File: src/rtl/lcdf_pkg.sv
// Shared game constants and enums for the trail generator and its consumers.
// Latency: n/a (declarations only).
// Backpressure: n/a (declarations only).
package lcdf_pkg;

   localparam int TRAIL_LEN = 41;                 // trail slots / output array depth
   localparam int LIFE_MAX  = 15;                 // life of a freshly spawned slot
   localparam int PLAYER_X  = 100;                // fixed screen x of the player
   localparam int PTR_W     = $clog2(TRAIL_LEN);  // write pointer width

   typedef enum logic [1:0] {
      MENU  = 2'b00,
      PLAY  = 2'b01,
      OVER  = 2'b10,
      PAUSE = 2'b11
   } gamemode_t;

   typedef enum logic [2:0] {
      CLEAR,
      RUN,
      HOLD,
      FADE,
      DONE
   } trail_state_t;

   // Ring pointer increment, wrapping TRAIL_LEN-1 -> 0.
   function automatic logic [PTR_W-1:0] ptr_inc(input logic [PTR_W-1:0] p);
      return (p == PTR_W'(TRAIL_LEN - 1)) ? '0 : p + 1'b1;
   endfunction

endpackage

File: src/rtl/player_trail_if.sv
// Bundles the game-logic inputs and the packed trail arrays of player_trail.
// Latency: n/a (wires only).
// Backpressure: none; tick is a one-cycle strobe, arrays are level outputs.
// Ports: tick, gamemode, player_y (master -> slave); trail_x/y/life (slave -> master).
interface player_trail_if;
   import lcdf_pkg::*;

   logic                            tick;
   gamemode_t                       gamemode;
   logic [8:0]                      player_y;
   logic [TRAIL_LEN-1:0][9:0]       trail_x;
   logic [TRAIL_LEN-1:0][8:0]       trail_y;
   logic [TRAIL_LEN-1:0][3:0]       trail_life;

   modport master (
      output tick, gamemode, player_y,
      input  trail_x, trail_y, trail_life
   );

   modport slave (
      input  tick, gamemode, player_y,
      output trail_x, trail_y, trail_life
   );
endinterface

File: src/rtl/trail_slot.sv
// One trail particle register: spawn load, per-tick aging with left scroll.
// Latency: 1 cycle from clr/age_en/spawn_en to registered outputs.
// Backpressure: none; spawn_en has priority over aging of this slot.
// Ports: clk, rst_n, clr, age_en, spawn_en, spawn_y -> x, y, life.
module trail_slot
   import lcdf_pkg::*;
#(
   parameter int SCROLL = 4
) (
   input  logic       clk,
   input  logic       rst_n,
   input  logic       clr,
   input  logic       age_en,
   input  logic       spawn_en,
   input  logic [8:0] spawn_y,
   output logic [9:0] x,
   output logic [8:0] y,
   output logic [3:0] life
);

   always_ff @(posedge clk or negedge rst_n) begin
      if (!rst_n) begin
         x    <= '0;
         y    <= '0;
         life <= '0;
      end else if (clr) begin
         x    <= '0;
         y    <= '0;
         life <= '0;
      end else if (spawn_en) begin
         x    <= 10'(PLAYER_X);
         y    <= spawn_y;
         life <= 4'(LIFE_MAX);
      end else if (age_en && (life != 4'd0)) begin
         // A particle that would scroll past the left edge dies pinned at x=0.
         if (x < 10'(SCROLL)) begin
            x    <= '0;
            life <= '0;
         end else begin
            x    <= x - 10'(SCROLL);
            life <= life - 4'd1;
         end
      end
   end

endmodule

File: src/rtl/player_trail.sv
// Player motion-trail generator: samples player_y into a ring of slots, ages/scrolls them per tick.
// Latency: tick update visible one cycle after tick (on the edge sampling tick); gamemode 00 clears next edge.
// Backpressure: none; every tick is a full update, back-to-back ticks accepted.
// Ports: clk, rst_n (async active-low), bus (player_trail_if.slave).
// Option: TRAIL_SKIP_STILL_EN suppresses a due spawn when player_y equals the last spawned y.
module player_trail
   import lcdf_pkg::*;
#(
   parameter int SPAWN_DIV = 2,
   parameter int SCROLL    = 4
) (
   input  logic              clk,
   input  logic              rst_n,
   player_trail_if.slave     bus
);

   trail_state_t               state, state_nxt;
   logic [PTR_W-1:0]           wr_ptr;
   logic [3:0]                 spawn_cnt;
   logic                       all_dead;
   logic                       clr;
   logic                       run_tick;
   logic                       age_en;
   logic                       spawn_due;
   logic                       spawn_fire;
   logic [TRAIL_LEN-1:0][9:0]  slot_x;
   logic [TRAIL_LEN-1:0][8:0]  slot_y;
   logic [TRAIL_LEN-1:0][3:0]  slot_life;

   assign all_dead = ~|slot_life;

   always_ff @(posedge clk or negedge rst_n) begin
      if (!rst_n) state <= CLEAR;
      else        state <= state_nxt;
   end

   // Transitions are resolved combinationally so a tick arriving with a
   // gamemode change is processed in the destination state.
   always_comb begin
      state_nxt = state;
      if (bus.gamemode == MENU) begin
         state_nxt = CLEAR;
      end else begin
         case (state)
            CLEAR: if (bus.tick && bus.gamemode == PLAY) state_nxt = RUN;
            RUN: begin
               if (bus.gamemode == PAUSE)     state_nxt = HOLD;
               else if (bus.gamemode == OVER) state_nxt = FADE;
            end
            HOLD: begin
               if (bus.gamemode == PLAY)      state_nxt = RUN;
               else if (bus.gamemode == OVER) state_nxt = FADE;
            end
            FADE:    if (all_dead) state_nxt = DONE;
            DONE:    state_nxt = DONE;
            default: state_nxt = CLEAR;
         endcase
      end
   end

   assign clr       = (state_nxt == CLEAR);
   assign run_tick  = bus.tick && (state_nxt == RUN);
   assign age_en    = bus.tick && ((state_nxt == RUN) || (state_nxt == FADE));
   assign spawn_due = run_tick && (spawn_cnt == 4'd0);

`ifdef TRAIL_SKIP_STILL_EN
   logic [8:0] last_y;

   assign spawn_fire = spawn_due && (bus.player_y != last_y);

   // 9'h1FF is outside the 0..479 range, so the first spawn always happens.
   always_ff @(posedge clk or negedge rst_n) begin
      if (!rst_n)          last_y <= 9'h1FF;
      else if (clr)        last_y <= 9'h1FF;
      else if (spawn_fire) last_y <= bus.player_y;
   end
`else
   assign spawn_fire = spawn_due;
`endif

   // Held at zero throughout CLEAR, so entering RUN always starts at slot 0
   // with a spawn due; HOLD leaves both untouched so the phase resumes.
   always_ff @(posedge clk or negedge rst_n) begin
      if (!rst_n) begin
         wr_ptr    <= '0;
         spawn_cnt <= '0;
      end else if (clr) begin
         wr_ptr    <= '0;
         spawn_cnt <= '0;
      end else begin
         if (run_tick)
            spawn_cnt <= (spawn_cnt == 4'(SPAWN_DIV - 1)) ? 4'd0 : spawn_cnt + 4'd1;
         if (spawn_fire)
            wr_ptr <= ptr_inc(wr_ptr);
      end
   end

   for (genvar i = 0; i < TRAIL_LEN; i++) begin : g_slot
      trail_slot #(
         .SCROLL (SCROLL)
      ) u_slot (
         .clk      (clk),
         .rst_n    (rst_n),
         .clr      (clr),
         .age_en   (age_en),
         .spawn_en (spawn_fire && (wr_ptr == PTR_W'(i))),
         .spawn_y  (bus.player_y),
         .x        (slot_x[i]),
         .y        (slot_y[i]),
         .life     (slot_life[i])
      );
   end

   assign bus.trail_x    = slot_x;
   assign bus.trail_y    = slot_y;
   assign bus.trail_life = slot_life;

endmodule

File: src/flat_wrapper.sv
// flat-port wrapper written by rule: the top's interface ports become plain ports
module player_trail_flat import lcdf_pkg::*;
#(
   parameter int SPAWN_DIV = 2,
   parameter int SCROLL    = 4
)
  (clk, rst_n, bus_tick, bus_gamemode, bus_player_y, bus_trail_x, bus_trail_y, bus_trail_life);
  player_trail_if bus_i ();
  input  logic clk;
  input  logic rst_n;
  input wire logic [$bits(bus_i.tick)-1:0] bus_tick;
  input wire logic [$bits(bus_i.gamemode)-1:0] bus_gamemode;
  input wire logic [$bits(bus_i.player_y)-1:0] bus_player_y;
  output wire logic [$bits(bus_i.trail_x)-1:0] bus_trail_x;
  output wire logic [$bits(bus_i.trail_y)-1:0] bus_trail_y;
  output wire logic [$bits(bus_i.trail_life)-1:0] bus_trail_life;
  assign bus_i.tick = bus_tick;
  assign bus_i.gamemode = bus_gamemode;
  assign bus_i.player_y = bus_player_y;
  assign bus_trail_x = bus_i.trail_x;
  assign bus_trail_y = bus_i.trail_y;
  assign bus_trail_life = bus_i.trail_life;
  player_trail #(.SPAWN_DIV(SPAWN_DIV), .SCROLL(SCROLL)) u_core (.clk(clk), .rst_n(rst_n), .bus(bus_i));
endmodule
File: config.mk
export PLATFORM = asap7
export DESIGN_NAME = player_trail_flat
export DESIGN_NICKNAME = d
export VERILOG_FILES = /design/src/rtl/lcdf_pkg.sv /design/src/rtl/player_trail_if.sv /design/src/rtl/trail_slot.sv /design/src/rtl/player_trail.sv /design/src/flat_wrapper.sv
export SDC_FILE = /design/constraint.sdc
export NUM_CORES = 2
export LEC_CHECK = 0
export BUFFER_PORTS_ARGS = -buffer_cell BUFx4_ASAP7_75t_R
export CELL_PAD_IN_SITES_DETAIL_PLACEMENT = 1
export CELL_PAD_IN_SITES_GLOBAL_PLACEMENT = 1
export CORE_ASPECT_RATIO = 1.75
export CORE_MARGIN = 1.2
export CORE_UTILIZATION = 23
export CORNER = TC
export CTS_BUF_LIST = BUFx4_ASAP7_75t_R
export CTS_CLUSTER_SIZE = 28
export DETAILED_ROUTE_END_ITERATION = 10
export PLACE_DENSITY = 0.59
export REMOVE_ABC_BUFFERS = 1
export SLEW_MARGIN = 20
export SYNTH_ARGS = -nofsm -noshare
export SYNTH_HDL_FRONTEND = slang
export SYNTH_HIERARCHICAL = 1
export SYNTH_MINIMUM_KEEP_SIZE = 0
export SYNTH_SLANG_ARGS = --single-unit
File: constraint.sdc
# times in ps, capacitances in fF
create_clock -name clk -period 836 [get_ports clk]
set_input_delay 167.2 -clock clk [delete_from_list [all_inputs] [get_ports clk]]
set_output_delay 167.2 -clock clk [all_outputs]
set_load 5 [all_outputs]
* Word-level counts from Yosys, hierarchy flattened
Cells that the tools add are included.
W data, S select, Z words.
** Storage, ports and cells
- Output and inout bits :: 943
- Register bits after elaboration :: 956
- Logic and storage cells :: 942
- Input port bits :: 14
** Operators by class
- $add $sub $neg :: 84
- Multiplexer cells :: 423
- Magnitude comparators :: 41
- Equal/unequal tests :: 50
- Reduce and logical (&&, ||, !) cells :: 218
** Operators with widths (number)
- $mux W10 :: 164
- $mux W9 :: 82
- $mux W4 :: 167
- $lt A10 B3 Y1 const B :: 41
- $sub A10 B3 Y10 const B :: 41
- $reduce_bool A4 Y1 :: 41
- $reduce_or A164 Y1 :: 1
- $sub A4 B1 Y4 const B :: 41
- $reduce_bool A3 Y1 :: 41
- $eq A6 B5 Y1 const B :: 16
- $logic_and A1 B1 Y1 :: 86
- $reduce_bool A2 Y1 :: 43
- $eq A6 B6 Y1 const B :: 9
- $eq A6 B4 Y1 const B :: 8
- $eq A6 B3 Y1 const B :: 4
- $mux W3 :: 6
- $mux W6 :: 3
- $pmux W3 S5 :: 1
- $eq A6 B2 Y1 const B :: 2
- $eq A3 B2 Y1 const B :: 3
- $add A6 B1 Y6 const B :: 1
- $eq A3 B1 Y1 const B :: 2
- $eq A6 B1 Y1 const B :: 1
- $logic_not A3 Y1 :: 2
- 9 further kinds :: 10

* Depth between registers and ports, before layout
- Depth after elaboration :: 12
- Mapped depth :: 16
- Depth with buffers taken out :: 13

* By module
The synthesis kept the hierarchy.
** Modules (own cells, without submodules)
- trail_slot (u_core.g_slot[0].u_slot ...) :: times used 36, cells an instance 124, area an instance 16.942 um2, seq. area each 7.961 um2
- trail_slot (u_core.g_slot[5].u_slot ...) :: times used 5, cells an instance 129, area an instance 17.277 um2, seq. area each 7.961 um2
- player_trail :: times used 1, cells an instance 216, area an instance 25.632 um2, seq. area each 4.928 um2

* Worst setup path after synthesis
No wires, ideal clock.
- Path type :: input port to flip-flop
- Start :: input bus_tick
- End :: register u_core.g_slot[0].u_slot.x[2]
- Path buffers :: 1
- Setup time :: 26.5 ps
- Arrival time :: 572.2 ps
- Stages on the path :: 9
- Path slack :: 237.3 ps
- Required time :: 809.5 ps
- Cells stage by stage :: INVx1 > OA211x2 > NOR3x1 > INVx1 > BUFx6f > NOR2x1 > OAI21x1 > NAND2x1 > OAI22x1
** On the way
- Elaborated cells on any way between the ends :: 16
- Those cells by class :: eq/ne: 2; mux: 5; reduce/logical: 9
** RTL lines
- start, declared :: line flat_wrapper.sv:11 : input wire logic [$bits(bus_i.tick)-1:0] bus_tick;
- $logic_and A1 B1 Y1 (*) :: line player_trail.sv:45 : CLEAR: if (bus.tick && bus.gamemode == PLAY) state_nxt = RUN;
- $mux W3 (*) :: line player_trail.sv:45
- $pmux W3 S5 (*) :: line player_trail.sv:44 : case (state)
- $mux W3 (*) :: line player_trail.sv:41 : if (bus.gamemode == MENU) begin
- $logic_not A3 Y1 (*) :: line player_trail.sv:61 : assign clr = (state_nxt == CLEAR);
- via u_core.clr :: line player_trail.sv:21 : logic clr;
- $reduce_bool A3 Y1 (no source line) / $mux W10 (equally long branches)
- end signal, assigned :: line trail_slot.sv:31 : x <= 10'(PLAYER_X);
- end signal, assigned :: line trail_slot.sv:40 : x <= x - 10'(SCROLL);
- end, declared :: line trail_slot.sv:16 : output logic [9:0] x,
The timed path passes the listed nets; every way through them passes the cells marked *.
A chain may end at the register's enable or synchronous reset.

* Final worst setup path
- Start :: register u_core.g_slot[29].u_slot.life[0]
- End :: register u_core.g_slot[0].u_slot.life[2]
** On the way
- Cells in the longest elaborated chain, start to end :: 10
- Elaborated cells on any way between the ends :: 16
- Those cells by class :: eq/ne: 2; mux: 5; reduce/logical: 9
** Ends and longest elaborated chain
- start, declared :: line trail_slot.sv:18 : output logic [3:0] life
- start signal, assigned :: line trail_slot.sv:33 : life <= 4'(LIFE_MAX);
- start signal, assigned :: line trail_slot.sv:41 : life <= life - 4'd1;
- $reduce_or A164 Y1 (*) :: line player_trail.sv:30 : assign all_dead = ~|slot_life;
- $mux W3 (*) :: line player_trail.sv:54 : FADE: if (all_dead) state_nxt = DONE;
- $pmux W3 S5 (*) :: line player_trail.sv:44
- $mux W3 (*) :: line player_trail.sv:41
- $eq A3 B1 Y1 :: line player_trail.sv:62, player_trail.sv:63
- $logic_and A1 B1 Y1 :: line player_trail.sv:62 : assign run_tick = bus.tick && (state_nxt == RUN);
- $logic_and A1 B1 Y1 :: line player_trail.sv:64 : assign spawn_due = run_tick && (spawn_cnt == 4'd0);
- $logic_and A1 B1 Y1 :: line player_trail.sv:106 : .spawn_en (spawn_fire && (wr_ptr == PTR_W'(i))),
- $mux W4 :: line trail_slot.sv:30 : end else if (spawn_en) begin
- $mux W4 :: line trail_slot.sv:26 : end else if (clr) begin
- end signal, assigned :: line trail_slot.sv:33
- end signal, assigned :: line trail_slot.sv:41
- end, declared :: line trail_slot.sv:18
Mark *: on every way between the ends. The rest lies on a longest branch, timed or not.

==> results.cfg <==
[sta]
hold_slack_ps = 31.2
fin_ws_ps = 107
fmax_mhz = 1370
finClkSkew_ps = 14.9
hold_viol_final = 0
period_minus_slack_ps = 729
min_period_over_period_pct = 87.2
rsz0062_at_grt = no
slew_headroom_pct = 26.5
setup_violations = 0
finalMaxSlewViolations = 0
worstMarginPinSlew_ps = 235
fin_setup_tns_ps = 0

[worst_setup_path]
critPathTopFamily = simple AND/OR/NAND/NOR gates
cp.required_ps = 960
arrival_ps = 853
cpMostUsedCell = OR4x1
cp_cell_sequence = INVx1 > OR4x1 > OR5x1 > OR4x1 > OR4x1 > AOI221x1 > INVx4 > AND5x2 > AND5x1 > NOR2x1 > OAI21x1 > OAI21x1 > AO32x1
worstPathMaxFanout = 16
start_kind = register
critical_path_class = reg -> reg
path_buf_inv = 2
slowest_delay_ps = 85
cp_slowest_cell = DFFASRHQNx1
endpoint_kind = register

[grt]
track_usage_pct = 9.29
grt_max_degree = 119
overflow = 0
grt_pass1_vias = 54203
grt_first_pass_wirelength_um = 38100

[detailed_routing]
drt-total-wl_um = 27600
drt.antenna.violating_nets = 0
dr_wl_m4_um = 2080
vias = 57524
wl_m2_um = 9120
m3_length_um = 15300
drcViolationCount = 0
wl_per_cell_um = 3.56
drt-initial-drc-count = 1278
drtPass1Iterations = 6
detail_route.vias_per_cell = 7.43

[finish]
n_antenna_cell = 0
final_cells = 7742
nets = 6971
drive_gt1_share_pct = 30.2
fill_cells = 16674
area_growth_pct = 20.5

[yosys]
synth-seq-area-share_pct = 45.9
yosysWarnings = 74
synth_top_cell_area_share_pct = 45.9
yosysTopAreaCell = DFFASRHQNx1
synthTopCellsByArea = DFFASRHQNx1 (46%), OA211x2 (7.3%), NAND2x1 (6.7%)
synth-main-ff-cell = DFFASRHQNx1
synthCells = 5325
ys_ff_latch = 874
synth_cell_types = 40
netlist_area_um2 = 722
async_flop_share_pct = 100
avgSynthCellArea_um2 = 0.136

[placement]
pre_cts_ws_ps = 78.2
globalplace.congestion = 0.576
dp_hpwl_um = 20700
port-buffer-count = 874
dpl.cell_count = 7471

[cts]
insertion_delay_ps = 151
cts_max_path_buffers = 4
cts_tree = built
h-tree-depth = 4
cts_root_buf = BUFx4
cts_buffers = 163
path_clk_slew_ps = 22
cts_setup_buffers = 0
clkSinkCount = 874

[hold_path]
hold_path_class = in -> async

[outcome]
status = completed

[floorplan]
die_area_um2 = 3420
rows = 273
die_h_um = 76.5
core_um2 = 3120
die_w_um = 44.8
ioPinCount = 957
start_util_pct = 23.2

[power_and_ir_drop]
p_per_area_nw_per_um2 = 5700
p_leak_nw = 718
ir_drop_v = 0.00166

[job]
maxCapViolCount = 0
## final cells by class
cell class	instances	area, µm²	area share, %
flip-flops and latches	874	331	38.1
multi-input cells	2988	310	35.6
repair buffers	929	95.6	11.0
inverters	1045	46.3	5.32
tie cells	956	41.8	4.81
clock buffers	228	23.3	2.67
well taps	683	19.9	2.29
clock inverters	39	2.35	0.270
## metrics by stage
stage | total power [mW] | util, % | cell area [µm²]
finish | 4.96 | 27.9 | 870
global route | 5.17 | 27.9 | 870
CTS | 4.99 | 27.9 | 869
detailed placement | 3.99 | 27.1 | 844
global placement | 3.97 | 27.1 | 844
floorplan | 4.04 | - | 729
## layer usage
metal  up-vias  track usage, %
M7           -               0
M3        2974            21.9
M4         774            2.94
M1       20229               -
M2       33545            17.4
M5           2            2.36
M6           0               0
## path summary, 6_finish.rpt
| path | startpoint | end | slack (ps) | cells past startpoint |
|---|---|---|---|---|
| setup / recovery | u_core/g_slot[29].u_slot/life[0] | u_core/g_slot[0].u_slot/life[2] | 107 | 13 |
| hold / removal | rst_n | u_core/g_slot[28].u_slot/x[8] | 31 | 2 |
| min in group clk | u_core/g_slot[6].u_slot/x[6] | u_core/g_slot[6].u_slot/x[6] | 68 | 1 |
| hold reg to reg | u_core/g_slot[6].u_slot/x[6] | u_core/g_slot[6].u_slot/x[6] | 68 | 1 |
| max in group asynchronous | rst_n | u_core/g_slot[39].u_slot/x[9] | 578 | 4 |
| setup reg to reg | u_core/g_slot[29].u_slot/life[0] | u_core/g_slot[0].u_slot/life[2] | 107 | 13 |
## where the power goes
part	internal, mW	switching, mW
combinational	1.07	1.73
clock	0.494	0.500
sequential	0.978	0.190
## registers in the layout (all words and copies together) (netlist names)
| signal | count |
|---|---|
| u_core/state | 3 |
| u_core/wr_ptr | 6 |
| u_core/g_slot.u_slot/life | 164 |
| u_core/g_slot.u_slot/x | 328 |
| u_core/g_slot.u_slot/y | 369 |
| u_core/spawn_cnt | 4 |
## cell usage in the layout (no fill, tap or decap), types with 82 or more instances in the layout
cell / n
AND2x2: 185
AND3x1: 91
AO21x1: 418
AO32x1: 226
AOI21x1: 174
BUFx4: 1101
DFFASRHQNx1: 874
INVx1: 1007
NAND2x1: 550
NOR2x1: 169
OA211x2: 449
OAI21x1: 120
TIEHIx1: 874
TIELOx1: 82
## cell usage after synthesis (all sizes together), types with 79 or more instances
| cell type | n |
|---|---|
| AND3 | 112 |
| BUF | 335 |
| NOR2 | 169 |
| AO32 | 226 |
| AND2 | 189 |
| OAI22 | 79 |
| INV | 1045 |
| AND4 | 139 |
| AO21 | 454 |
| DFFASRHQN | 874 |
| AOI21 | 174 |
| NAND2 | 550 |
| OR3 | 80 |
| OA211 | 449 |
| OAI21 | 120 |
## cells by family (layout without fill, tap and decap cells)
logic type,Yosys count,after routing,synth area share [%]
buffers and inverters,1380,2241,10.7
AND/OR/NAND/NOR,1332,1332,17.1
XOR/XNOR,37,37,0.822
AO/OA/AOI/OAI,1619,1619,25.0
flip-flops,874,874,45.9
other,83,956,0.503
## repair_timing
| action | 4_1_cts | 5_1_grt |
|---|---|---|
| endpoints found under the setup margin | 0 | 0 |
| resized for setup | 0 | 0 |
| hold endpoints to repair | 4 | 0 |
| hold buffers | 1 | 0 |
Power figures use the tool's default switching activity.
